[config.mk]
export PLATFORM = asap7
export DESIGN_NAME = kernel_mem_ctrl
export DESIGN_NICKNAME = d
export VERILOG_FILES = /design/src/rtl/kernel_pkg.sv /design/src/rtl/kernel_mem_ctrl.sv
export SDC_FILE = /design/constraint.sdc
export NUM_CORES = 1
export LEC_CHECK = 0
export BUFFER_PORTS_ARGS = -buffer_cell BUFx2_ASAP7_75t_R
export CORE_UTILIZATION = 45
export CORNER = WC
export DETAILED_ROUTE_END_ITERATION = 7
export PLACE_DENSITY = 0.62
export REMOVE_ABC_BUFFERS = 1
export SYNTH_ARGS = -nofsm -noshare
export SYNTH_HDL_FRONTEND = slang
export SYNTH_SLANG_ARGS = --single-unit
[constraint.sdc]
# times in ps, capacitances in fF
create_clock -name clk -period 1265 [get_ports clk]
set_input_delay 189.75 -clock clk [delete_from_list [all_inputs] [get_ports clk]]
set_output_delay 189.75 -clock clk [all_outputs]
set_load 2 [all_outputs]
[src/rtl/kernel_pkg.sv]
`default_nettype none
// ============================================================================
// kernel_pkg : command opcodes and sequencer state encoding for the kernel memory
// Revision   : 1.0 - initial release
// ============================================================================
package kernel_pkg;

  localparam logic KMC_OP_LOAD = 1'b0;
  localparam logic KMC_OP_RUN  = 1'b1;

  localparam int KMC_ST_W = 3;

  localparam logic [KMC_ST_W-1:0] KMC_ST_IDLE   = 3'd0;
  localparam logic [KMC_ST_W-1:0] KMC_ST_WCFG   = 3'd1;
  localparam logic [KMC_ST_W-1:0] KMC_ST_RCFG   = 3'd2;
  localparam logic [KMC_ST_W-1:0] KMC_ST_PRIME0 = 3'd3;
  localparam logic [KMC_ST_W-1:0] KMC_ST_PRIME1 = 3'd4;
  localparam logic [KMC_ST_W-1:0] KMC_ST_STREAM = 3'd5;

endpackage
`default_nettype wire

[src/rtl/kernel_mem_ctrl.sv]
`default_nettype none
// ============================================================================
// kernel_mem_ctrl : LOAD/RUN sequencer and read-stream gate for kernel/bias memory
// Revision        : 1.0 - initial release
// ============================================================================
module kernel_mem_ctrl
  import kernel_pkg::*;
#(
  parameter int MEM_AWIDTH = 16,
  parameter int RPT_WIDTH  = 16
) (
  input  logic                  clk,
  input  logic                  rst,
  input  logic                  cmd_op_i,
  input  logic [MEM_AWIDTH-1:0] cmd_arg0_i,
  input  logic [MEM_AWIDTH-1:0] cmd_arg1_i,
  input  logic [RPT_WIDTH-1:0]  cmd_rpt_i,
  input  logic                  cmd_val_i,
  output logic                  cmd_rdy_o,
  output logic [MEM_AWIDTH-1:0] mem_wr_cfg_end_o,
  output logic                  mem_wr_cfg_set_o,
  output logic [MEM_AWIDTH-1:0] mem_rd_cfg_start_o,
  output logic [MEM_AWIDTH-1:0] mem_rd_cfg_end_o,
  output logic                  mem_rd_cfg_set_o,
  output logic                  mem_rd_data_rdy_o,
  output logic                  ker_val_o,
  input  logic                  ker_rdy_i,
  output logic                  ker_last_o,
  output logic                  run_done_o,
  output logic                  cmd_err_o
);

  localparam logic [MEM_AWIDTH-1:0] c_aw_one  = MEM_AWIDTH'(1);
  localparam logic [RPT_WIDTH-1:0]  c_rpt_one = RPT_WIDTH'(1);

  logic [KMC_ST_W-1:0]   state_q, state_d;
  logic [MEM_AWIDTH-1:0] wr_end_q, wr_end_d;
  logic [MEM_AWIDTH-1:0] rd_start_q, rd_start_d;
  logic [MEM_AWIDTH-1:0] rd_end_q, rd_end_d;
  logic [MEM_AWIDTH-1:0] pass_len_q, pass_len_d;
  logic [MEM_AWIDTH-1:0] wcnt_q, wcnt_d;
  logic [RPT_WIDTH-1:0]  rpt_q, rpt_d;
  logic [RPT_WIDTH-1:0]  pass_q, pass_d;
  logic                  cmd_err_q, cmd_err_d;
  logic                  run_done_q, run_done_d;

  logic w_accept, w_pop, w_final;

  assign w_accept = cmd_val_i & cmd_rdy_o;
  assign w_pop    = ker_val_o & ker_rdy_i;
  // A zero-length window makes every word the end of a pass.
  assign ker_last_o = ker_val_o & ((pass_len_q == '0) | (wcnt_q == pass_len_q - c_aw_one));
  assign w_final  = w_pop & ker_last_o & (pass_q == rpt_q - c_rpt_one);

  assign mem_rd_data_rdy_o  = w_pop;
  assign mem_wr_cfg_end_o   = wr_end_q;
  assign mem_rd_cfg_start_o = rd_start_q;
  assign mem_rd_cfg_end_o   = rd_end_q;
  assign run_done_o         = run_done_q;
  assign cmd_err_o          = cmd_err_q;

  always_ff @(posedge clk) begin
    if (rst) state_q <= KMC_ST_IDLE;
    else     state_q <= state_d;
  end

  always_comb begin
    state_d = state_q;
    case (state_q)
      KMC_ST_IDLE: begin
        if (w_accept) begin
          if (cmd_op_i == KMC_OP_RUN)  state_d = KMC_ST_RCFG;
          else if (cmd_arg0_i != '0)   state_d = KMC_ST_WCFG;
        end
      end
      KMC_ST_WCFG:   state_d = KMC_ST_IDLE;
      KMC_ST_RCFG:   state_d = KMC_ST_PRIME0;
      KMC_ST_PRIME0: state_d = KMC_ST_PRIME1;
      KMC_ST_PRIME1: state_d = KMC_ST_STREAM;
      KMC_ST_STREAM: if (w_final) state_d = KMC_ST_IDLE;
      default:       state_d = KMC_ST_IDLE;
    endcase
  end

  always_comb begin
    cmd_rdy_o        = 1'b0;
    mem_wr_cfg_set_o = 1'b0;
    mem_rd_cfg_set_o = 1'b0;
    ker_val_o        = 1'b0;
    case (state_q)
      KMC_ST_IDLE:   cmd_rdy_o        = 1'b1;
      KMC_ST_WCFG:   mem_wr_cfg_set_o = 1'b1;
      KMC_ST_RCFG:   mem_rd_cfg_set_o = 1'b1;
      KMC_ST_STREAM: ker_val_o        = 1'b1;
      default: ;
    endcase
  end

  always_comb begin
    wr_end_d   = wr_end_q;
    rd_start_d = rd_start_q;
    rd_end_d   = rd_end_q;
    pass_len_d = pass_len_q;
    rpt_d      = rpt_q;
    wcnt_d     = wcnt_q;
    pass_d     = pass_q;
    cmd_err_d  = 1'b0;
    run_done_d = w_final;
    if (w_accept && cmd_op_i == KMC_OP_LOAD) begin
      wr_end_d  = wr_end_q + cmd_arg0_i;
      cmd_err_d = (cmd_arg0_i == '0);
    end
    if (w_accept && cmd_op_i == KMC_OP_RUN) begin
      rd_start_d = cmd_arg0_i;
      rd_end_d   = cmd_arg1_i;
      pass_len_d = cmd_arg1_i - cmd_arg0_i;
      rpt_d      = (cmd_rpt_i == '0) ? c_rpt_one : cmd_rpt_i;
      wcnt_d     = '0;
      pass_d     = '0;
    end
    if (w_pop) begin
      if (ker_last_o) begin
        wcnt_d = '0;
        pass_d = pass_q + c_rpt_one;
      end else begin
        wcnt_d = wcnt_q + c_aw_one;
      end
    end
  end

  always_ff @(posedge clk) begin
    if (rst) begin
      wr_end_q   <= '0;
      rd_start_q <= '0;
      rd_end_q   <= '0;
      pass_len_q <= '0;
      rpt_q      <= c_rpt_one;
      wcnt_q     <= '0;
      pass_q     <= '0;
      cmd_err_q  <= 1'b0;
      run_done_q <= 1'b0;
    end else begin
      wr_end_q   <= wr_end_d;
      rd_start_q <= rd_start_d;
      rd_end_q   <= rd_end_d;
      pass_len_q <= pass_len_d;
      rpt_q      <= rpt_d;
      wcnt_q     <= wcnt_d;
      pass_q     <= pass_d;
      cmd_err_q  <= cmd_err_d;
      run_done_q <= run_done_d;
    end
  end

endmodule
`default_nettype wire

[asap7_excerpts/config.mk]
# From asap7/config.mk (excerpt)
# The design's config.mk overrides what is set with ?=.
export DONT_USE_CELLS          = *x1p*_ASAP7* *xp*_ASAP7*
export DONT_USE_CELLS          += SDF* ICG*
export MIN_ROUTING_LAYER       ?= M2
export MIN_CLK_ROUTING_LAYER   ?= M4
export MAX_ROUTING_LAYER       ?= M7
[asap7_excerpts/tech.lef]
# From asap7/lef/asap7_tech_1x_201209.lef (excerpt)
LAYER M1
  TYPE ROUTING ;
  DIRECTION VERTICAL ;
  PITCH 0.036 ;
  WIDTH 0.018 ;
END M1
LAYER M2
  TYPE ROUTING ;
  DIRECTION HORIZONTAL ;
  WIDTH 0.018 ;
  PITCH 0.045 0.036 ;
END M2
LAYER M3
  TYPE ROUTING ;
  DIRECTION VERTICAL ;
  PITCH 0.036 ;
  WIDTH 0.018 ;
END M3
LAYER M4
  TYPE ROUTING ;
  DIRECTION HORIZONTAL ;
  PITCH 0.048 ;
  WIDTH 0.024 ;
END M4
LAYER M5
  TYPE ROUTING ;
  DIRECTION VERTICAL ;
  PITCH 0.048 ;
  WIDTH 0.024 ;
END M5
LAYER M6
  TYPE ROUTING ;
  DIRECTION HORIZONTAL ;
  PITCH 0.064 ;
  WIDTH 0.032 ;
END M6
LAYER M7
  TYPE ROUTING ;
  DIRECTION VERTICAL ;
  PITCH 0.064 ;
  WIDTH 0.032 ;
  TYPE ROUTING ;
  DIRECTION VERTICAL ;
END M7
# From asap7/lef/asap7sc7p5t_28_R_1x_220121a.lef (excerpt)
SITE asap7sc7p5t
  CLASS CORE ;
  SIZE 0.054 BY 0.270 ;
END asap7sc7p5t
[asap7_excerpts/setRC.tcl]
# From asap7/setRC.tcl (excerpt)
# kohm/um and fF/um, for estimates until the routed wires are extracted.
set_layer_rc -layer M2 -resistance 4.62311E-02 -capacitance 1.84542E-01
set_layer_rc -layer M3 -resistance 3.63251E-02 -capacitance 1.53955E-01
set_layer_rc -layer M4 -resistance 2.03083E-02 -capacitance 1.89434E-01
set_layer_rc -layer M5 -resistance 1.93005E-02 -capacitance 1.71593E-01
set_layer_rc -layer M6 -resistance 1.18619E-02 -capacitance 1.76146E-01
set_layer_rc -layer M7 -resistance 1.25311E-02 -capacitance 1.47030E-01
set_wire_rc -signal -resistance 3.23151E-02 -capacitance 1.73323E-01
set_wire_rc -clock -resistance 5.13971E-02 -capacitance 1.44549E-01
[asap7_excerpts/cells.lib]
/* An excerpt, not the whole library; the values are those that the flow read. It holds, for a
   selection of cell families, the type with the most instances after synthesis of run 1. Some cells
   of the worst setup path after layout of run 1 are included. Delay tables are given for some arcs
   of that path, cut to the rows and columns near its slews and loads. Of an arc's conditions, only
   those that set its delay on the path are kept. Units and nominal conditions, the same in each
   file, are given once. Everything else is left out. */
/* asap7/lib/NLDM/asap7sc7p5t_AO_RVT_SS_nldm_211120.lib.gz */
library (asap7sc7p5t_AO_RVT_SS_nldm_211120) {
  delay_model : table_lookup;
  capacitive_load_unit (1,ff);
  leakage_power_unit : "1pW";
  time_unit : "1ps";
  voltage_unit : "1V";
  input_threshold_pct_fall : 50;
  input_threshold_pct_rise : 50;
  nom_temperature : 100;
  nom_voltage : 0.63;
  output_threshold_pct_fall : 50;
  output_threshold_pct_rise : 50;
  slew_lower_threshold_pct_fall : 10;
  slew_lower_threshold_pct_rise : 10;
  slew_upper_threshold_pct_fall : 90;
  slew_upper_threshold_pct_rise : 90;
  operating_conditions (PVT_0P63V_100C) {
    process : 1;
    temperature : 100;
    voltage : 0.63;
  }
  lu_table_template (delay_template_7x7_x1) {
    variable_1 : input_net_transition;
    variable_2 : total_output_net_capacitance;
  }
  cell (AOI221x1_ASAP7_75t_R) {
    area : 0.20412;
    pin (Y) {
      direction : output;
      function : "(!A1 * !B1 * !C) + (!A1 * !B2 * !C) + (!A2 * !B1 * !C) + (!A2 * !B2 * !C)";
      timing () {
        related_pin : "A1";
        timing_sense : negative_unate;
        timing_type : combinational;
        when : "(A2 * B1 * !B2 * !C)";
        cell_rise (delay_template_7x7_x1) {
          index_1 ("20, 40, 80");
          index_2 ("0.72, 1.44");
          values ( \
            "24.5068, 31.5021", \
            "28.0411, 35.3911", \
            "32.3182, 40.7629" \
          );
        }
      }
    }
    pin (A1) {
      direction : input;
      capacitance : 0.820883;
    }
    pin (A2) {
      direction : input;
      capacitance : 0.775728;
    }
    pin (B1) {
      direction : input;
      capacitance : 0.822134;
    }
    pin (B2) {
      direction : input;
      capacitance : 0.782233;
    }
    pin (C) {
      direction : input;
      capacitance : 0.816621;
    }
  }
}
/* asap7/lib/NLDM/asap7sc7p5t_INVBUF_RVT_SS_nldm_220122.lib.gz */
library (asap7sc7p5t_INVBUF_RVT_SS_nldm_211120) {
  cell (BUFx2_ASAP7_75t_R) {
    area : 0.0729;
    leakage_power () {
      value : 1885.9;
    }
    pin (Y) {
      direction : output;
      function : "A";
    }
    pin (A) {
      direction : input;
      capacitance : 0.5065;
    }
  }
  cell (INVx1_ASAP7_75t_R) {
    area : 0.04374;
    leakage_power () {
      value : 707.158;
    }
    pin (Y) {
      direction : output;
      function : "!A";
    }
    pin (A) {
      direction : input;
      capacitance : 0.578766;
    }
  }
}
/* asap7/lib/NLDM/asap7sc7p5t_OA_RVT_SS_nldm_211120.lib.gz */
library (asap7sc7p5t_OA_RVT_SS_nldm_211120) {
  lu_table_template (delay_template_7x7_x1) {
    variable_1 : input_net_transition;
    variable_2 : total_output_net_capacitance;
  }
  cell (OA21x2_ASAP7_75t_R) {
    area : 0.10206;
    pin (Y) {
      direction : output;
      function : "(A1 * B) + (A2 * B)";
      timing () {
        related_pin : "A1";
        timing_sense : positive_unate;
        timing_type : combinational;
        cell_rise (delay_template_7x7_x1) {
          index_1 ("40, 80, 160");
          index_2 ("1.44, 2.88");
          values ( \
            "41.7221, 47.4843", \
            "52.1148, 57.9889", \
            "66.5878, 72.7347" \
          );
        }
      }
    }
    pin (A1) {
      direction : input;
      capacitance : 0.513005;
    }
    pin (A2) {
      direction : input;
      capacitance : 0.542924;
    }
    pin (B) {
      direction : input;
      capacitance : 0.531608;
    }
  }
}
/* asap7/lib/NLDM/asap7sc7p5t_SEQ_RVT_SS_nldm_220123.lib */
library (asap7sc7p5t_SEQ_RVT_SS_nldm_220123) {
  lu_table_template (delay_template_7x7) {
    variable_1 : input_net_transition;
    variable_2 : total_output_net_capacitance;
  }
  cell (DFFHQNx1_ASAP7_75t_R) {
    area : 0.2916;
    leakage_power () {
      value : 3148.24;
    }
    pin (QN) {
      direction : output;
      function : "IQN";
      timing () {
        related_pin : "CLK";
        timing_sense : non_unate;
        timing_type : rising_edge;
        cell_rise (delay_template_7x7) {
          index_1 ("10, 20, 40, 80");
          index_2 ("1.44, 2.88, 5.76, 11.52");
          values ( \
            "78.3365, 90.8545, 111.962, 149.964", \
            "82.0118, 94.5251, 115.641, 153.635", \
            "88.81, 101.323, 122.435, 160.434", \
            "99.1698, 111.686, 132.8, 170.79" \
          );
        }
      }
    }
    pin (CLK) {
      direction : input;
      capacitance : 0.446638;
    }
    pin (D) {
      direction : input;
      capacitance : 0.524726;
    }
    ff (IQN,IQNN) {
      clocked_on : "CLK";
      next_state : "!D";
    }
  }
}
/* asap7/lib/NLDM/asap7sc7p5t_SIMPLE_RVT_SS_nldm_211120.lib.gz */
library (asap7sc7p5t_SIMPLE_RVT_SS_nldm_211120) {
  lu_table_template (delay_template_7x7_x1) {
    variable_1 : input_net_transition;
    variable_2 : total_output_net_capacitance;
  }
  cell (AND5x2_ASAP7_75t_R) {
    area : 0.2916;
    pin (Y) {
      direction : output;
      function : "(A * B * C * D * E)";
      timing () {
        related_pin : "B";
        timing_sense : positive_unate;
        timing_type : combinational;
        cell_rise (delay_template_7x7_x1) {
          index_1 ("40, 80, 160, 320");
          index_2 ("5.76, 11.52, 23.04");
          values ( \
            "75.5357, 96.221, 134.218", \
            "84.422, 105.183, 143.259", \
            "97.1697, 118.382, 157.014", \
            "114.325, 135.856, 174.471" \
          );
        }
      }
    }
    pin (A) {
      direction : input;
      capacitance : 0.930814;
    }
    pin (B) {
      direction : input;
      capacitance : 0.885103;
    }
    pin (C) {
      direction : input;
      capacitance : 0.912315;
    }
    pin (D) {
      direction : input;
      capacitance : 0.881985;
    }
    pin (E) {
      direction : input;
      capacitance : 0.86807;
    }
  }
  cell (XNOR2x2_ASAP7_75t_R) {
    area : 0.16038;
    pin (Y) {
      direction : output;
      function : "(A * B) + (!A * !B)";
      timing () {
        related_pin : "B";
        timing_sense : negative_unate;
        timing_type : combinational;
        when : "!A";
        cell_fall (delay_template_7x7_x1) {
          index_1 ("40, 80");
          index_2 ("1.44, 2.88");
          values ( \
            "61.3654, 66.9726", \
            "69.093, 74.6678" \
          );
        }
      }
    }
    pin (A) {
      direction : input;
      capacitance : 0.902191;
    }
    pin (B) {
      direction : input;
      capacitance : 0.858791;
    }
  }
}
## Yosys cells after proc, flatten, opt, wreduce, memory -nomap -nowiden

Index checks and enable logic that the tools add are counted.

| operators by class | value |
|---|---|
| reduce and logical (&&, ||, !) cells | 10 |
| eq/ne operators | 10 |
| mux-type cells | 16 |
| bitwise operators | 8 |
| add/subtract/negate cells | 6 |

Operator list:

| cell | count |
|---|---|
| $mux W16 | 7 |
| $logic_not A16 Y1 | 3 |
| $add A16 B1 Y16 const B | 2 |
| $eq A16 B16 Y1 | 2 |
| $sub A16 B1 Y16 const B | 2 |
| $add A16 B16 Y16 | 1 |
| $reduce_bool A16 Y1 | 1 |
| $sub A16 B16 Y16 | 1 |
| $pmux W3 S5 | 1 |
| $mux W3 | 4 |
| $eq A3 B2 Y1 const B | 2 |
| $eq A3 B3 Y1 const B | 2 |
| $and A1 B1 Y1 | 5 |
| $mux W1 | 4 |
| $ne A2 B2 Y1 const B | 2 |
| $eq A3 B1 Y1 const B | 1 |
| $logic_not A3 Y1 | 1 |
| $ne A3 B3 Y1 const B | 1 |
| $reduce_and A3 Y1 | 1 |
| $logic_and A1 B1 Y1 | 2 |
| $not A1 Y1 | 2 |
| $reduce_bool A2 Y1 | 1 |
| $reduce_or A2 Y1 | 1 |
| $or A1 B1 Y1 | 1 |

| word-level totals | value |
|---|---|
| flip-flop bits (word level) | 117 |
| input bits | 53 |
| output and inout bits | 56 |
| logic and storage cells | 60 |

## Logic depth before layout (Yosys ltp)

Gate-level depths: netlist of run 1.

| depth | value |
|---|---|
| depth after elaboration | 8 |
| gate-level depth with buffers | 17 |
| gate-level depth less buffers | 17 |

## Least setup slack after synthesis of run 1

OpenSTA, ideal clock, no wires.

| path | value |
|---|---|
| path type | input port to flip-flop |
| from | in cmd_arg0_i[0] |
| to | reg wr_end_q[12], in the netlist mem_wr_cfg_end_o[12] |
| required time | 1236.8 ps |
| slack | 421.6 ps |
| path buffers | 0 |
| setup time | 28.2 ps |
| stages | 16 |
| data arrival time | 815.2 ps |
| cells stage by stage | AND2x2 -> FAx1 -> INVx1 -> FAx1 -> INVx1 -> FAx1 -> INVx1 -> MAJx2 -> AO221x1 -> AO22x1 -> OA211x2 -> OA21x2 -> OA31x2 -> OR3x1 -> XNOR2x2 -> AND2x2 |

| between the ends | value |
|---|---|
| word-level cells in the longest chain between the ends | 1 |

Ends and longest elaborated chain:

| element | RTL line | RTL |
|---|---|---|
| start, declared | kernel_mem_ctrl.sv:15 | `input logic [MEM_AWIDTH-1:0] cmd_arg0_i,` |
| $add A16 B16 Y16 | kernel_mem_ctrl.sv:110 | `wr_end_d = wr_end_q + cmd_arg0_i;` |
| end signal, assigned | kernel_mem_ctrl.sv:143 | `wr_end_q <= wr_end_d;` |
| end, declared | kernel_mem_ctrl.sv:37 | `logic [MEM_AWIDTH-1:0] wr_end_q, wr_end_d;` |

No other way between the ends.
A chain may end at the register's enable or synchronous reset.

## Final worst setup path of run 1

| path | value |
|---|---|
| from | reg pass_len_q[1] |
| to | out ker_last_o |

| between the ends | value |
|---|---|
| word-level cells in the longest chain between the ends | 4 |
| elaborated cells between the ends (all ways) | 5 |
| those cells by class | add/sub (1); eq/ne (1); bitwise (2); reduce/logical (1) |

Ends and longest elaborated chain:

| element | RTL line | RTL |
|---|---|---|
| start, declared | kernel_mem_ctrl.sv:40 | `logic [MEM_AWIDTH-1:0] pass_len_q, pass_len_d;` |
| start signal, assigned | kernel_mem_ctrl.sv:146 | `pass_len_q <= pass_len_d;` |
| $sub A16 B1 Y16 | kernel_mem_ctrl.sv:52 | `assign ker_last_o = ker_val_o & ((pass_len_q == '0) \| (wcnt_q == pass_len_q - c_aw_one));` |
| $eq A16 B16 Y1 | kernel_mem_ctrl.sv:52 |  |
| $or A1 B1 Y1 (*) | kernel_mem_ctrl.sv:52 |  |
| $and A1 B1 Y1 (*) | kernel_mem_ctrl.sv:52 |  |
| end, declared | kernel_mem_ctrl.sv:28 | `output logic ker_last_o,` |

Every way passes the cells marked *; elsewhere a longest branch is shown, timed or not.

## Cells and area after synthesis of run 1, for the excerpt's cell types

Instances and area:

| cell | count | area (um^2) |
|---|---|---|
| INVx1 | 135 | 5.905 |
| BUFx2 | 119 | 8.675 |
| DFFHQNx1 | 117 | 34.117 |
| XNOR2x2 | 55 | 8.821 |
| OA21x2 | 33 | 3.368 |
| AND5x2 | 4 | 1.166 |
| AOI221x1 | 2 | 0.408 |
| types not in the excerpt (36) | 609 | 63.569 |
| total | 1074 | 126.030 |

## Slew, load and delay along the final worst setup path of run 1

Loads are pin plus wire capacitance. Wire resistance can move a delay away from a plain table lookup.

| launch | value |
|---|---|
| path type | flip-flop to output port |
| clock arrival at the launching flip-flop | 122.9 ps |

Arc by arc:

| cell | pins | edges | input wire delay (ps) | input transition (ps) | output load (fF) | arc delay (ps) | arrival at the output (ps) |
|---|---|---|---|---|---|---|---|
| DFFHQNx1 | CLK to QN | rise to rise | 0.0 | 21.3 | 5.21 | 111.8 | 234.8 |
| AND5x2 | B to Y | rise to rise | 0.6 | 92.8 | 4.61 | 82.0 | 317.3 |
| AND5x2 | D to Y | rise to rise | 0.9 | 48.9 | 4.73 | 79.1 | 397.4 |
| AND5x1 | E to Y | rise to rise | 0.3 | 49.7 | 4.32 | 89.8 | 487.5 |
| XNOR2x2 | B to Y | rise to fall | 0.6 | 77.5 | 0.59 | 65.3 | 553.3 |
| OA21x2 | A2 to Y | fall to fall | 0.0 | 17.0 | 0.56 | 36.2 | 589.5 |
| OR3x1 | C to Y | fall to fall | 0.0 | 14.9 | 0.87 | 46.4 | 636.0 |
| AOI221x1 | A1 to Y | fall to rise | 0.0 | 21.3 | 1.38 | 31.1 | 667.1 |
| OA21x2 | A1 to Y | rise to rise | 0.2 | 45.1 | 0.62 | 39.7 | 707.0 |
| BUFx2 | A to Y | rise to rise | 0.0 | 14.0 | 2.42 | 31.2 | 738.3 |

| at the end point | value |
|---|---|
| data arrival time | 738.6 ps |
| required time | 1075.2 ps |
| slack | 336.6 ps |

==> results of run 1 <==
==> metal layers <==
layer  track usage [%]  vias up
M7                   0        -
M6                   0        0
M5                2.76        2
M4                2.80       94
M3                15.7      357
M2                21.2     4806
M1                   -     3624
==> through the flow <==
step / instance area (um^2) / std cells / hold slack [ps] / power (mW) / setup slack, ps
after floorplan: 117 / 949 / 97.1 / 0.159 / 309
after global placement: 128 / 1183 / 101 / 0.172 / 352
after detailed placement: 128 / 1183 / 102 / 0.172 / 346
after CTS: 134 / 1214 / 103 / 0.276 / 333
after global routing: 134 / 1214 / 106 / 0.283 / 307
final: 134 / 1214 / 102 / 0.274 / 337
==> cell type report <==
class | count | share of cell area [%]
Timing Repair Buffer | 112 | 6.13
Clock inverter | 4 | 0.239
Sequential cell | 117 | 25.5
Multi-Input combinational cell | 697 | 57.2
Clock buffer | 27 | 3.93
Inverter | 135 | 4.43
Tap cell | 122 | 2.65
==> worst max path at each step <==
stage	endpoint	slack (ps)
2_1_floorplan	wcnt_q[0]	309
3_3_place_gp	mem_wr_cfg_end_o[12]	352
3_5_place_dp	mem_wr_cfg_end_o[12]	346
4_1_cts	ker_last_o	333
5_1_grt	ker_last_o	307
6_report	ker_last_o	337
==> registers in the layout (all words and copies together) (netlist names) <==
name and count:
mem_rd_cfg_end_o 16, run_done_o 1, wcnt_q 16, mem_rd_cfg_start_o 16, pass_q 16, rpt_q 16, mem_wr_cfg_end_o 16, pass_len_q 16
state_q 3, cmd_err_o 1
==> cells in the final DEF, fill, tap and decap left out, types with 3 or more instances in the layout <==
cell / netlist / final
FAx1: 5 / 5
DFFHQNx1: 117 / 117
NAND2x1: 87 / 87
NAND3x1: 5 / 5
AND5x1: 10 / 10
AO32x1: 4 / 4
OA211x2: 75 / 75
AND5x2: 4 / 4
AND4x1: 18 / 18
XNOR2x2: 55 / 55
NAND2x2: 3 / 3
AOI211x1: 7 / 7
AOI21x1: 8 / 8
BUFx2: 119 / 115
OR4x1: 23 / 23
OR5x1: 11 / 11
INVx3: 0 / 4
AND3x1: 57 / 57
INVx1: 135 / 134
XNOR2x1: 3 / 3
OR3x2: 4 / 4
NOR3x1: 5 / 5
OAI21x1: 18 / 18
AO21x1: 52 / 52
AO221x1: 8 / 8
OR2x2: 14 / 14
XOR2x2: 18 / 18
AO22x1: 4 / 4
BUFx10: 0 / 19
NOR2x1: 27 / 27
MAJx2: 18 / 18
AND2x2: 46 / 46
OA21x2: 33 / 33
OR3x1: 65 / 65
==> worst max-delay path, cell delays in order (launching register included) <==
cell and delay, ps:
DFFHQNx1 112, AND5x2 82, AND5x2 79, AND5x1 90, XNOR2x2 65, OA21x2 36
OR3x1 46, AOI221x1 31, OA21x2 40, BUFx2 31
==> cell families (layout without fill, tap and decap cells) <==
kind of cell	count (synthesis)	after routing	share of synthesized area, %
AND/OR/NAND/NOR	381	381	28.9
buffers and inverters	260	278	12.1
XOR/XNOR	76	76	9.71
adder cells (fa/ha/maj)	23	23	2.68
AO/OA/AOI/OAI	217	217	19.5
flip-flops	117	117	27.1
==> cells in the mapped netlist, drive strengths merged <==
cell type and count:
INV 135, BUF 125, DFFHQN 117, NAND2 90
OA211 75, OR3 69, AND3 58, XNOR2 58
AO21 52, AND2 47, OA21 33, NOR2 27
OR4 23, AND4 18, MAJ 18, OAI21 18
XOR2 18, AND5 14, OR2 14, OR5 11
AO221 9, AOI21 8, AOI211 7, FA 5
NAND3 5, NOR3 5, AO22 4, AO32 4
AO222 2, AOI221 2, AO211 1, AOI22 1
OA31 1
==> power groups by stage <==
stage | clock network [mW] | registers [mW] | logic [mW]
floorplan | 0 | 0.102 | 0.0572
global placement | 0 | 0.103 | 0.0696
detailed placement | 0 | 0.103 | 0.0698
CTS | 0.106 | 0.0999 | 0.0700
global route | 0.109 | 0.100 | 0.0732
finish | 0.105 | 0.0998 | 0.0696
==> report_table.html, run 1 <==
<table>
<tr><th>Metric</th><th>Value</th></tr>
<tr><th colspan="2">Finish</th></tr>
<tr><td>Antenna fix cells</td><td>0</td></tr>
<tr><td>Nets@finish</td><td>1138</td></tr>
<tr><td>Sequential cell area in the final layout</td><td>34.1 um^2</td></tr>
<tr><td>Signed area change from the synthesized netlist to the final layout</td><td>6.33%</td></tr>
<tr><td>Proportion of layout cells with a drive suffix above 1</td><td>38.6%</td></tr>
<tr><td>Area taken by multi-input logic gates</td><td>76.6 um^2</td></tr>
<tr><td>Filler Cell Count</td><td>1469</td></tr>
<tr><td>Util after Layout</td><td>48.8%</td></tr>
<tr><th colspan="2">Hold path</th></tr>
<tr><td>Min-Delay Endpoint</td><td>mem_wr_cfg_end_o[6]</td></tr>
<tr><td>Worst hold path class</td><td>reg -&gt; reg</td></tr>
<tr><td>Cell depth of the worst min-delay path</td><td>2</td></tr>
<tr><td>Min-delay src</td><td>mem_wr_cfg_end_o[6]</td></tr>
<tr><th colspan="2">Global route</th></tr>
<tr><td>Global-route total usage across every layer</td><td>8.64%</td></tr>
<tr><td>Total overflow reported by the global router</td><td>0</td></tr>
<tr><td>Global-route wire length before repair</td><td>3940 um</td></tr>
<tr><td>Maximum number of pins on one net before global-route repair</td><td>69</td></tr>
<tr><td>Number of global-route vias before repair</td><td>8245</td></tr>
<tr><th colspan="2">Setup path</th></tr>
<tr><td>R2R depth</td><td>17</td></tr>
<tr><td>Worst setup path category</td><td>reg -&gt; out</td></tr>
<tr><td>Start point of the critical path</td><td>pass_len_q[1]</td></tr>
<tr><td>Startpoint class of the critical path</td><td>flop</td></tr>
<tr><td>Kind of end point of the critical path</td><td>output port</td></tr>
<tr><td>Required arrival time at the worst endpoint</td><td>1075 ps</td></tr>
<tr><td>Startpoint of the worst register-to-register path</td><td>mem_wr_cfg_end_o[0]</td></tr>
<tr><td>Worst R2R End</td><td>mem_wr_cfg_end_o[12]</td></tr>
<tr><td>CP Data Arrival Time</td><td>739 ps</td></tr>
<tr><td>Internal reg-to-reg setup slack</td><td>480 ps</td></tr>
<tr><td>Critical path peak fanout</td><td>7</td></tr>
<tr><th colspan="2">Clock tree</th></tr>
<tr><td>Clock latency at the later pin of the worst-skew pair</td><td>124 ps</td></tr>
<tr><td>Number of buffers between clock root and the deepest sink</td><td>2</td></tr>
<tr><td>Hold bufs inserted after CTS</td><td>0</td></tr>
<tr><td>TritonCTS clock tree</td><td>built</td></tr>
<tr><td>Setup repair bufs after CTS</td><td>0</td></tr>
<tr><td>Sink count of the clock tree</td><td>117</td></tr>
<tr><td>Cell at the root of the clock tree</td><td>BUFx4</td></tr>
<tr><td>Clock-pin slew on the worst setup and hold paths</td><td>23 ps</td></tr>
<tr><td>Quantity of gates resized following cts</td><td>0</td></tr>
<tr><td>Max H-tree Level</td><td>4</td></tr>
<tr><td>Number of CTS-inserted buffers</td><td>17</td></tr>
<tr><th colspan="2">Power</th></tr>
<tr><td>Leak pwr</td><td>1660 nW</td></tr>
<tr><td>Worst voltage drop across the vdd grid</td><td>0.767 mV</td></tr>
<tr><td>Comb power frac</td><td>25.4%</td></tr>
<tr><td>Cell-internal power</td><td>0.199 mW</td></tr>
<tr><td>Clock network fraction of design power</td><td>38.2%</td></tr>
<tr><td>Net Sw Power</td><td>0.0738 mW</td></tr>
<tr><td>Fraction of power spent switching nets</td><td>26.9%</td></tr>
<tr><td>Register share of total power</td><td>36.4%</td></tr>
<tr><td>Power Dens Cells</td><td>2050 nW/um^2</td></tr>
<tr><th colspan="2">Detailed routing</th></tr>
<tr><td>Routed WL</td><td>2450 um</td></tr>
<tr><td>Number of remaining DRC errors</td><td>0</td></tr>
<tr><td>Detailed-route wire length per cell</td><td>2.02 um</td></tr>
<tr><td>Routed length on M2</td><td>1080 um</td></tr>
<tr><td>Via-per-instance ratio</td><td>7.32</td></tr>
<tr><td>M4 WL post-DR</td><td>174 um</td></tr>
<tr><td>Detailed-router iteration count before antenna repair</td><td>4</td></tr>
<tr><td>DRC marker count from the first detailed-route iteration</td><td>221</td></tr>
<tr><td>Routed M3 length</td><td>1090 um</td></tr>
<tr><td>Number of nets with antenna violations after detailed routing</td><td>0</td></tr>
<tr><td>Via Count</td><td>8883</td></tr>
<tr><th colspan="2">Run status</th></tr>
<tr><td>Outcome</td><td>completed</td></tr>
<tr><th colspan="2">STA</th></tr>
<tr><td>Max-slew violation count</td><td>0</td></tr>
<tr><td>Part of the cycle the worst path needs</td><td>73.4%</td></tr>
<tr><td>Maximum frequency from static timing analysis</td><td>1080 MHz</td></tr>
<tr><td>Worst-case headroom to the max-slew limit</td><td>27.1%</td></tr>
<tr><td>Sum of negative setup slack</td><td>0 ps</td></tr>
<tr><td>Final hold vios</td><td>0</td></tr>
<tr><td>Transition time at the pin with the least slew margin</td><td>233 ps</td></tr>
<tr><td>Final worst clock skew</td><td>8.29 ps</td></tr>
<tr><td>RSZ-0062 raised after global routing</td><td>no</td></tr>
<tr><td>Minimum clock period</td><td>928 ps</td></tr>
<tr><td>Count of endpoints failing setup in the final report</td><td>0</td></tr>
<tr><th colspan="2">Synthesis</th></tr>
<tr><td>Yosys warning total</td><td>1</td></tr>
<tr><td>Number of library cell types mapped by synthesis</td><td>43</td></tr>
<tr><td>Fraction of post-synthesis cell area in the top cell type by area</td><td>27.1%</td></tr>
<tr><td>Cell accounting for the most synthesized area</td><td>DFFHQNx1</td></tr>
<tr><td>Sequential element share of the synthesized area</td><td>27.1%</td></tr>
<tr><td>Average footprint of a synthesized cell</td><td>0.117 um^2</td></tr>
<tr><td>Synth Instances</td><td>1074</td></tr>
<tr><td>Main area contributors after synthesis</td><td>DFFHQNx1 (27%), XNOR2x2 (7.0%), OA211x2 (6.9%)</td></tr>
<tr><td>Post-Synthesis Cell Area</td><td>126 um^2</td></tr>
<tr><td>Post-synthesis sequential element count</td><td>117</td></tr>
<tr><th colspan="2">Floorplanning</th></tr>
<tr><td>Chip Height</td><td>18.7 um</td></tr>
<tr><td>Area inside the core boundary</td><td>275 um^2</td></tr>
<tr><td>Chip width</td><td>18.7 um</td></tr>
<tr><td>Number of primary I/O pins</td><td>109</td></tr>
<tr><td>Count of standard-cell rows</td><td>61</td></tr>
<tr><td>Starting density of the core</td><td>45.9%</td></tr>
<tr><td>Area of the die</td><td>351 um^2</td></tr>
<tr><th colspan="2">Placement</th></tr>
<tr><td>Half-perimeter wire length of the detailed placement result</td><td>1820 um</td></tr>
<tr><td>Buffers on Ports</td><td>108</td></tr>
<tr><td>Final estimated routing congestion in global placement</td><td>0.543</td></tr>
<tr><th colspan="2">Flow run</th></tr>
<tr><td>Max Cap Violations</td><td>0</td></tr>
</table>
Power figures use the tool's default switching activity.
==> inputs of run 2 (changes only) <==
--- a/config.mk
+++ b/config.mk
@@ -5,6 +5,7 @@
 export SDC_FILE = /design/constraint.sdc
 export NUM_CORES = 1
 export LEC_CHECK = 0
+export ABC_AREA = 1
 export BUFFER_PORTS_ARGS = -buffer_cell BUFx2_ASAP7_75t_R
 export CORE_UTILIZATION = 45
 export CORNER = WC
==> constraint.sdc (replaced) <==
# times in ps, capacitances in fF
create_clock -name clk -period 965 [get_ports clk]
set_input_delay 144.75 -clock clk [delete_from_list [all_inputs] [get_ports clk]]
set_output_delay 144.75 -clock clk [all_outputs]
set_load 2 [all_outputs]
==> run 2 against run 1 <==
  * Critical path depth is the same
  * Hold slack worse by 43 ps
  * Clock skew up 0.63 ps
  * Register-to-register slack worse by 250 ps
  * Non-clock buffer count is 4 higher
  * Critical path type unchanged
  * Largest cell class unchanged
==> report_table.html, run 2 <==
<table>
<tr><th>Metric</th><th>Value</th></tr>
<tr><th colspan="2">Run status</th></tr>
<tr><td>Outcome</td><td>completed (unchanged)</td></tr>
<tr><th colspan="2">Clock tree</th></tr>
<tr><td>Clock latency at the later pin of the worst-skew pair</td><td>123 ps (was 124 ps)</td></tr>
<tr><td>Cell at the root of the clock tree</td><td>BUFx4 (unchanged)</td></tr>
<tr><td>Max H-tree Level</td><td>4 (unchanged)</td></tr>
<tr><td>Sink count of the clock tree</td><td>117 (unchanged)</td></tr>
<tr><td>Clock-pin slew on the worst setup and hold paths</td><td>25 ps (was 23 ps)</td></tr>
<tr><td>Hold bufs inserted after CTS</td><td>0 (unchanged)</td></tr>
<tr><td>TritonCTS clock tree</td><td>built (unchanged)</td></tr>
<tr><td>Number of CTS-inserted buffers</td><td>17 (unchanged)</td></tr>
<tr><td>Setup repair bufs after CTS</td><td>0 (unchanged)</td></tr>
<tr><td>Number of buffers between clock root and the deepest sink</td><td>2 (unchanged)</td></tr>
<tr><td>Quantity of gates resized following cts</td><td>0 (unchanged)</td></tr>
<tr><th colspan="2">STA</th></tr>
<tr><td>Maximum frequency from static timing analysis</td><td>1270 MHz</td></tr>
<tr><td>Worst-case headroom to the max-slew limit</td><td>20.0% (was 27.1%)</td></tr>
<tr><td>Final hold vios</td><td>0 (unchanged)</td></tr>
<tr><td>Max-slew violation count</td><td>0 (unchanged)</td></tr>
<tr><td>Part of the cycle the worst path needs</td><td>81.3%</td></tr>
<tr><td>Final worst clock skew</td><td>8.93 ps (was 8.29 ps)</td></tr>
<tr><td>Transition time at the pin with the least slew margin</td><td>256 ps (was 233 ps)</td></tr>
<tr><td>RSZ-0062 raised after global routing</td><td>no (unchanged)</td></tr>
<tr><td>Count of endpoints failing setup in the final report</td><td>0 (unchanged)</td></tr>
<tr><td>Minimum clock period</td><td>785 ps</td></tr>
<tr><td>Final hold slack</td><td>58.9 ps (was 102 ps)</td></tr>
<tr><td>PnR worst setup slack</td><td>180 ps (was 337 ps)</td></tr>
<tr><th colspan="2">Finish</th></tr>
<tr><td>Count of placed standard cells in the final layout, fillers left out</td><td>1283 (was 1214)</td></tr>
<tr><td>Most common cell after layout, fill and taps aside</td><td>INVx1 (unchanged)</td></tr>
<tr><td>Proportion of layout cells with a drive suffix above 1</td><td>37.4% (was 38.6%)</td></tr>
<tr><td>Signed area change from the synthesized netlist to the final layout</td><td>11.0% (was 6.33%)</td></tr>
<tr><td>Leading cell types in the layout, fill and taps excluded</td><td>INVx1 (154), OA21x2 (123), DFFHQNx1 (117) (was INVx1 (134), DFFHQNx1 (117), BUFx2 (115))</td></tr>
<tr><td>Non-Filler Cell Area, Final</td><td>139 um^2 (was 134 um^2)</td></tr>
<tr><td>Nets@finish</td><td>1206 (was 1138)</td></tr>
<tr><td>Util after Layout</td><td>50.9% (was 48.8%)</td></tr>
<tr><td>Antenna fix cells</td><td>0 (unchanged)</td></tr>
<tr><td>Filler Cell Count</td><td>1519 (was 1469)</td></tr>
<tr><th colspan="2">Synthesis</th></tr>
<tr><td>Fraction of post-synthesis cell area in the top cell type by area</td><td>27.2% (was 27.1%)</td></tr>
<tr><td>Number of library cell types mapped by synthesis</td><td>32 (was 43)</td></tr>
<tr><td>Synth Instances</td><td>1072 (was 1074)</td></tr>
<tr><td>Async SR Flop Fraction</td><td>0% (unchanged)</td></tr>
<tr><td>Post-Synthesis Cell Area</td><td>126 um^2 (about the same)</td></tr>
<tr><td>Library cell with the highest instance count after synthesis</td><td>INVx1 (unchanged)</td></tr>
<tr><td>Commonest cells in the synthesized netlist</td><td>INVx1 (156), OA21x2 (123), DFFHQNx1 (117) (was INVx1 (135), BUFx2 (119), DFFHQNx1 (117))</td></tr>
<tr><td>Cell accounting for the most synthesized area</td><td>DFFHQNx1 (unchanged)</td></tr>
<tr><td>Post-synthesis sequential element count</td><td>117 (unchanged)</td></tr>
<tr><td>Average footprint of a synthesized cell</td><td>0.117 um^2 (about the same)</td></tr>
<tr><td>Yosys warning total</td><td>1 (unchanged)</td></tr>
<tr><td>Most used DFF post-synth</td><td>DFFHQNx1 (unchanged)</td></tr>
<tr><td>Main area contributors after synthesis</td><td>DFFHQNx1 (27%), OA21x2 (10%), NAND2x1 (7.3%) (was DFFHQNx1 (27%), XNOR2x2 (7.0%), OA211x2 (6.9%))</td></tr>
<tr><td>Sequential element share of the synthesized area</td><td>27.2% (was 27.1%)</td></tr>
<tr><th colspan="2">Detailed routing</th></tr>
<tr><td>Number of nets with antenna violations after detailed routing</td><td>0 (unchanged)</td></tr>
<tr><td>DRC marker count from the first detailed-route iteration</td><td>151 (was 221)</td></tr>
<tr><td>Via-per-instance ratio</td><td>6.74 (was 7.32)</td></tr>
<tr><td>Detailed-route wire length per cell</td><td>1.88 um (was 2.02 um)</td></tr>
<tr><td>Detailed-router iteration count before antenna repair</td><td>4 (unchanged)</td></tr>
<tr><td>Number of remaining DRC errors</td><td>0 (unchanged)</td></tr>
<tr><td>Routed WL</td><td>2410 um (was 2450 um)</td></tr>
<tr><td>Via Count</td><td>8645 (was 8883)</td></tr>
<tr><th colspan="2">Setup path</th></tr>
<tr><td>Kind of end point of the critical path</td><td>output port (unchanged)</td></tr>
<tr><td>CP Data Arrival Time</td><td>640 ps (was 739 ps)</td></tr>
<tr><td>Required arrival time at the worst endpoint</td><td>820 ps (was 1075 ps)</td></tr>
<tr><td>Startpoint class of the critical path</td><td>flop (unchanged)</td></tr>
<tr><td>Startpoint of the worst register-to-register path</td><td>pass_len_q[1] (was mem_wr_cfg_end_o[0])</td></tr>
<tr><td>Critical path peak fanout</td><td>6 (was 7)</td></tr>
<tr><td>Worst R2R End</td><td>wcnt_q[3] (was mem_wr_cfg_end_o[12])</td></tr>
<tr><td>R2R depth</td><td>14 (was 17)</td></tr>
<tr><td>Internal reg-to-reg setup slack</td><td>232 ps (was 480 ps)</td></tr>
<tr><td>Worst setup path category</td><td>reg -&gt; out (unchanged)</td></tr>
<tr><th colspan="2">Placement</th></tr>
<tr><td>Placement Setup Slack</td><td>217 ps (was 346 ps)</td></tr>
<tr><td>Buffers on Ports</td><td>108 (unchanged)</td></tr>
<tr><td>Final estimated routing congestion in global placement</td><td>0.542 (was 0.543)</td></tr>
<tr><td>Cell count after placement</td><td>1251 (was 1183)</td></tr>
<tr><td>Placed standard-cell area</td><td>133 um^2 (was 128 um^2)</td></tr>
<tr><td>Half-perimeter wire length of the detailed placement result</td><td>1800 um (was 1820 um)</td></tr>
<tr><th colspan="2">Global route</th></tr>
<tr><td>Global-route total usage across every layer</td><td>8.68% (was 8.64%)</td></tr>
<tr><td>Total overflow reported by the global router</td><td>0 (unchanged)</td></tr>
<tr><td>Global-route wire length before repair</td><td>3950 um (was 3940 um)</td></tr>
<tr><td>Maximum number of pins on one net before global-route repair</td><td>77 (was 69)</td></tr>
<tr><td>Number of global-route vias before repair</td><td>8497 (was 8245)</td></tr>
<tr><th colspan="2">Floorplanning</th></tr>
<tr><td>Area inside the core boundary</td><td>274 um^2 (was 275 um^2)</td></tr>
<tr><td>Chip width</td><td>18.7 um (about the same)</td></tr>
<tr><td>Count of standard-cell rows</td><td>61 (unchanged)</td></tr>
<tr><td>Number of primary I/O pins</td><td>109 (unchanged)</td></tr>
<tr><td>Chip Height</td><td>18.7 um (about the same)</td></tr>
<tr><td>Starting density of the core</td><td>45.9% (about the same)</td></tr>
<tr><td>Area of the die</td><td>350 um^2 (was 351 um^2)</td></tr>
<tr><th colspan="2">Hold path</th></tr>
<tr><td>Cell depth of the worst min-delay path</td><td>2 (unchanged)</td></tr>
<tr><td>Min-Delay Endpoint</td><td>rpt_q[11] (was mem_wr_cfg_end_o[6])</td></tr>
<tr><td>Worst hold path class</td><td>in -&gt; reg (was reg -&gt; reg)</td></tr>
<tr><td>Min-delay src</td><td>cmd_rpt_i[11] (was mem_wr_cfg_end_o[6])</td></tr>
<tr><th colspan="2">Power</th></tr>
<tr><td>Worst voltage drop across the vdd grid</td><td>1.65 mV (was 0.767 mV)</td></tr>
<tr><td>Power Dens Cells</td><td>2800 nW/um^2 (was 2050 nW/um^2)</td></tr>
<tr><td>Leak pwr</td><td>1750 nW (was 1660 nW)</td></tr>
<tr><th colspan="2">Flow run</th></tr>
<tr><td>Max Cap Violations</td><td>0 (unchanged)</td></tr>
</table>
run 2: cell count changes after synthesis, moves of 18 or more:
cell     change
INVx1       +21
NAND2x1     +18
XNOR2x2     -29
BUFx2       -64
OA211x2     -62
OAI21x1     +19
OA21x2      +90
NOR3x1      +20
NOR2x1      +58
OR3x1       -53
AND3x1      -28
XOR2x2      +37
AOI21x1     +52
run 2: worst max-delay path: stages, from the launching register on:
cell	delay, ps
DFFHQNx1	107
NAND2x2	45
NOR2x2	45
NAND2x2	47
OR2x2	50
XOR2x1	42
AND4x1	51
AND4x1	57
OA21x2	39
BUFx2	31
run 2: cell families after synthesis:
family / count (synthesis) / synth area share (%)
DFF: 117 / 27.2
AOI/OAI and AO/OA: 294 / 24.8
and+or+nand+nor: 354 / 27.4
buffers and inverters: 216 / 8.95
xor gates and xnor gates: 82 / 10.5
adders and majority gates: 9 / 1.23
run 2: worst max path at each step:
stage | startpoint | endpoint
floorplan | state_q[2] | pass_q[14]
detailed placement | cmd_arg0_i[0] | mem_wr_cfg_end_o[14]
global route | pass_len_q[1] | ker_last_o
finish | pass_len_q[1] | ker_last_o
global placement | cmd_arg0_i[0] | mem_wr_cfg_end_o[14]
CTS | pass_len_q[1] | ker_last_o
run 2: metal layers:
metal	GRT usage (%)	routed length, um
M7	0	0
M2	20.1	1020
M5	2.50	79
M6	0	0
M3	17.2	1160
M4	2.60	151
run 2: report_power, final:
group,switching [mW],internal [mW],total (mW)
clock,0.0544,0.0879,0.142
combinational,0.0587,0.0561,0.116
sequential,0.00642,0.125,0.132
run 2: metrics by stage:
step	power (mW)	TNS, ps
2_1_floorplan	0.233	-14573
3_3_place_gp	0.252	0
3_5_place_dp	0.252	0
4_1_cts	0.393	0
5_1_grt	0.403	0
6_report	0.390	0
run 2: area by class of cell:
type | instances | area, um^2 | share of cell area [%]
clock buffers | 22 | 4.83 | 3.46
clock inverters | 10 | 1.18 | 0.847
inverters | 157 | 6.94 | 4.98
multi-input cells | 739 | 80.3 | 57.6
flip-flops and latches | 117 | 34.1 | 24.5
well taps | 122 | 3.56 | 2.55
repair buffers | 116 | 8.54 | 6.13
==> inputs of run 3 (changes only) <==
--- a/config.mk
+++ b/config.mk
@@ -10,7 +10,7 @@
 export CORE_UTILIZATION = 45
 export CORNER = WC
 export DETAILED_ROUTE_END_ITERATION = 7
-export PLACE_DENSITY = 0.62
+export PLACE_DENSITY = 0.64
 export REMOVE_ABC_BUFFERS = 1
 export SYNTH_ARGS = -nofsm -noshare
 export SYNTH_HDL_FRONTEND = slang
==> constraint.sdc (replaced) <==
# times in ps, capacitances in fF
create_clock -name clk -period 670 [get_ports clk]
set_input_delay 100.5 -clock clk [delete_from_list [all_inputs] [get_ports clk]]
set_output_delay 100.5 -clock clk [all_outputs]
set_load 2 [all_outputs]
==> run 3 against run 2 <==
  * The flow now finishes with violations (negative setup slack)
  * Final cell count is 2.8% higher
  * Die area did not move
  * Hold slack got worse by 45 ps
  * Clock power grew 55%
  * Highest routed layer unchanged
  * Critical path type unchanged
  * First-iteration DRC count rose by 15%
  * Worst setup slack worse by 200 ps
  * Clock skew grew 0.20 ps
  * Design area increased by 2.5%
  * Global-route usage is 0.087 points higher
==> report_table.html, run 3 (synthesized netlist as in run 2, its figures left out) <==
<table>
<tr><th>Metric</th><th>Value</th></tr>
<tr><th colspan="2">Setup path</th></tr>
<tr><td>CP Data Arrival Time</td><td>590 ps (was 640 ps)</td></tr>
<tr><td>Cells traversed along the worst timing path</td><td>NAND2x2, NOR2x2, NAND2x2, BUFx3, XOR2x2, AND3x1, OA21x2, AND4x1, OA21x2, BUFx6f (was NAND2x2, NOR2x2, NAND2x2, OR2x2, XOR2x1, AND4x1, AND4x1, OA21x2, BUFx2)</td></tr>
<tr><td>CP max-delay cell</td><td>DFFHQNx1 (unchanged)</td></tr>
<tr><td>Stage delay of the slowest cell on the critical path</td><td>93 ps (was 107 ps)</td></tr>
<tr><td>Critical path peak fanout</td><td>5 (was 6)</td></tr>
<tr><td>Worst setup path category</td><td>reg -&gt; out (unchanged)</td></tr>
<tr><td>Required arrival time at the worst endpoint</td><td>570 ps (was 820 ps)</td></tr>
<tr><td>Kind of end point of the critical path</td><td>output port (unchanged)</td></tr>
<tr><td>Startpoint class of the critical path</td><td>flop (unchanged)</td></tr>
<tr><th colspan="2">Finish</th></tr>
<tr><td>Leading cell types in the layout, fill and taps excluded</td><td>INVx1 (154), BUFx2 (144), OA21x2 (123) (was INVx1 (154), OA21x2 (123), DFFHQNx1 (117))</td></tr>
<tr><td>Antenna fix cells</td><td>0 (unchanged)</td></tr>
<tr><td>Most common cell after layout, fill and taps aside</td><td>INVx1 (unchanged)</td></tr>
<tr><td>Nets@finish</td><td>1242 (was 1206)</td></tr>
<tr><td>Util after Layout</td><td>52.2% (was 50.9%)</td></tr>
<tr><td>Count of placed standard cells in the final layout, fillers left out</td><td>1319 (was 1283)</td></tr>
<tr><td>Proportion of layout cells with a drive suffix above 1</td><td>39.6% (was 37.4%)</td></tr>
<tr><td>Signed area change from the synthesized netlist to the final layout</td><td>13.8% (was 11.0%)</td></tr>
<tr><td>Filler Cell Count</td><td>1513 (was 1519)</td></tr>
<tr><th colspan="2">STA</th></tr>
<tr><td>PnR worst setup slack</td><td>-20.0 ps (was 180 ps)</td></tr>
<tr><td>Final hold slack</td><td>14.1 ps (was 58.9 ps)</td></tr>
<tr><td>Maximum frequency from static timing analysis</td><td>1450 MHz</td></tr>
<tr><td>Final hold vios</td><td>0 (unchanged)</td></tr>
<tr><td>Sum of negative setup slack</td><td>-20.0 ps (was 0 ps)</td></tr>
<tr><td>Minimum clock period</td><td>690 ps</td></tr>
<tr><td>Transition time at the pin with the least slew margin</td><td>247 ps (was 256 ps)</td></tr>
<tr><td>RSZ-0062 raised after global routing</td><td>yes (was no)</td></tr>
<tr><td>Count of endpoints failing setup in the final report</td><td>1 (was 0)</td></tr>
<tr><td>Worst-case headroom to the max-slew limit</td><td>22.9% (was 20.0%)</td></tr>
<tr><td>Final worst clock skew</td><td>9.13 ps (was 8.93 ps)</td></tr>
<tr><td>Part of the cycle the worst path needs</td><td>103%</td></tr>
<tr><td>Max-slew violation count</td><td>0 (unchanged)</td></tr>
<tr><th colspan="2">Detailed routing</th></tr>
<tr><td>Routed length on M2</td><td>983 um (was 1020 um)</td></tr>
<tr><td>DRC marker count from the first detailed-route iteration</td><td>173 (was 151)</td></tr>
<tr><td>Routed WL</td><td>2450 um (was 2410 um)</td></tr>
<tr><td>Number of remaining DRC errors</td><td>0 (unchanged)</td></tr>
<tr><td>Via-per-instance ratio</td><td>6.75 (was 6.74)</td></tr>
<tr><td>Routed M3 length</td><td>1230 um (was 1160 um)</td></tr>
<tr><td>Detailed-router iteration count before antenna repair</td><td>4 (unchanged)</td></tr>
<tr><td>Detailed-route wire length per cell</td><td>1.86 um (was 1.88 um)</td></tr>
<tr><td>M4 WL post-DR</td><td>175 um (was 151 um)</td></tr>
<tr><td>Via Count</td><td>8897 (was 8645)</td></tr>
<tr><td>Number of nets with antenna violations after detailed routing</td><td>0 (unchanged)</td></tr>
<tr><th colspan="2">Clock tree</th></tr>
<tr><td>Clock latency at the later pin of the worst-skew pair</td><td>124 ps (was 123 ps)</td></tr>
<tr><td>Sink count of the clock tree</td><td>117 (unchanged)</td></tr>
<tr><td>Cell at the root of the clock tree</td><td>BUFx4 (unchanged)</td></tr>
<tr><td>Number of CTS-inserted buffers</td><td>17 (unchanged)</td></tr>
<tr><td>Clock-pin slew on the worst setup and hold paths</td><td>24 ps (was 25 ps)</td></tr>
<tr><td>Number of buffers between clock root and the deepest sink</td><td>2 (unchanged)</td></tr>
<tr><td>Hold bufs inserted after CTS</td><td>0 (unchanged)</td></tr>
<tr><td>TritonCTS clock tree</td><td>built (unchanged)</td></tr>
<tr><td>Max H-tree Level</td><td>4 (unchanged)</td></tr>
<tr><th colspan="2">Floorplanning</th></tr>
<tr><td>Area inside the core boundary</td><td>274 um^2 (unchanged)</td></tr>
<tr><td>Number of primary I/O pins</td><td>109 (unchanged)</td></tr>
<tr><td>Count of standard-cell rows</td><td>61 (unchanged)</td></tr>
<tr><td>Starting density of the core</td><td>45.9% (unchanged)</td></tr>
<tr><td>Chip width</td><td>18.7 um (unchanged)</td></tr>
<tr><td>Area of the die</td><td>350 um^2 (unchanged)</td></tr>
<tr><td>Chip Height</td><td>18.7 um (unchanged)</td></tr>
<tr><th colspan="2">Global route</th></tr>
<tr><td>Total overflow reported by the global router</td><td>0 (unchanged)</td></tr>
<tr><td>Maximum number of pins on one net before global-route repair</td><td>53 (was 77)</td></tr>
<tr><td>Number of global-route vias before repair</td><td>8526 (was 8497)</td></tr>
<tr><td>Global-route total usage across every layer</td><td>8.77% (was 8.68%)</td></tr>
<tr><td>Global-route wire length before repair</td><td>3980 um (was 3950 um)</td></tr>
<tr><th colspan="2">Placement</th></tr>
<tr><td>Half-perimeter wire length of the detailed placement result</td><td>1850 um (was 1800 um)</td></tr>
<tr><td>Final estimated routing congestion in global placement</td><td>0.543 (was 0.542)</td></tr>
<tr><td>Buffers on Ports</td><td>108 (unchanged)</td></tr>
<tr><td>Cell count after placement</td><td>1272 (was 1251)</td></tr>
<tr><th colspan="2">Run status</th></tr>
<tr><td>Violated checks</td><td>negative setup slack</td></tr>
<tr><td>Outcome</td><td>finished with violations (was completed)</td></tr>
<tr><th colspan="2">Power</th></tr>
<tr><td>Power Dens Cells</td><td>4090 nW/um^2 (was 2800 nW/um^2)</td></tr>
<tr><td>Power after layout</td><td>0.585 mW (was 0.390 mW)</td></tr>
<tr><td>Worst voltage drop across the vdd grid</td><td>2.22 mV (was 1.65 mV)</td></tr>
<tr><td>Leak pwr</td><td>1820 nW (was 1750 nW)</td></tr>
<tr><th colspan="2">Flow run</th></tr>
<tr><td>Max Cap Violations</td><td>0 (unchanged)</td></tr>
<tr><th colspan="2">Hold path</th></tr>
<tr><td>Worst hold path class</td><td>in -&gt; reg (unchanged)</td></tr>
</table>
-- run 3: worst max-delay path: cells and delay by family (launching register included) --
family | cells | cell delay, ps
AOI/OAI and AO/OA | 2 | 71
DFF | 1 | 93
buffers and inverters | 2 | 60
xor gates and xnor gates | 1 | 35
and+or+nand+nor | 5 | 205
-- run 3: power breakdown --
part	internal [mW]	switching [mW]	leakage, nW
clock network	0.141	0.0791	129
logic	0.0861	0.0880	1380
registers	0.180	0.00884	311
-- run 3: path summary, 6_finish.rpt --
kind,startpoint,end,slack (ps),cells after the start
max,pass_len_q[0],ker_last_o,-20,10
min,cmd_rpt_i[7],rpt_q[7],14,2
max reg2reg,pass_len_q[0],pass_q[12],18,15
min reg2reg,mem_wr_cfg_end_o[2],mem_wr_cfg_end_o[2],78,1
-- run 3: what timing repair did --
action                     CTS  global route
resized for setup            7             0
setup endpoints to repair    1             1
setup buffers               10             5
pin swaps                   10             7
-- run 3: cell type report --
type	instances	area (um^2)	share of cell area, %
multi-input combinational	739	80.5	56.3
clock inverter	9	1.06	0.744
timing repair buffer	152	11.4	7.96
clock buffer	23	5.39	3.77
tap	122	3.56	2.49
inverter	157	6.95	4.86
sequential	117	34.1	23.9
-- run 3: through the flow --
step                      worst slack (ps)  cell area [um^2]
after floorplan                       -573               121
after global placement                9.92               135
after detailed placement              6.96               135
after CTS                            -24.9               143
after global routing                 -46.9               143
final                                -20.0               143
-- run 3: routing by layer --
| layer | share of wire (%) | up-vias | global-route usage (%) |
|---|---|---|---|
| M1 | - | 3670 | - |
| M2 | 40 | 4841 | 19.4 |
| M3 | 50 | 312 | 18.4 |
| M4 | 7.1 | 74 | 2.87 |
| M5 | 2.6 | 0 | 2.01 |
| M6 | 0 | 0 | 0 |
| M7 | 0 | - | 0 |
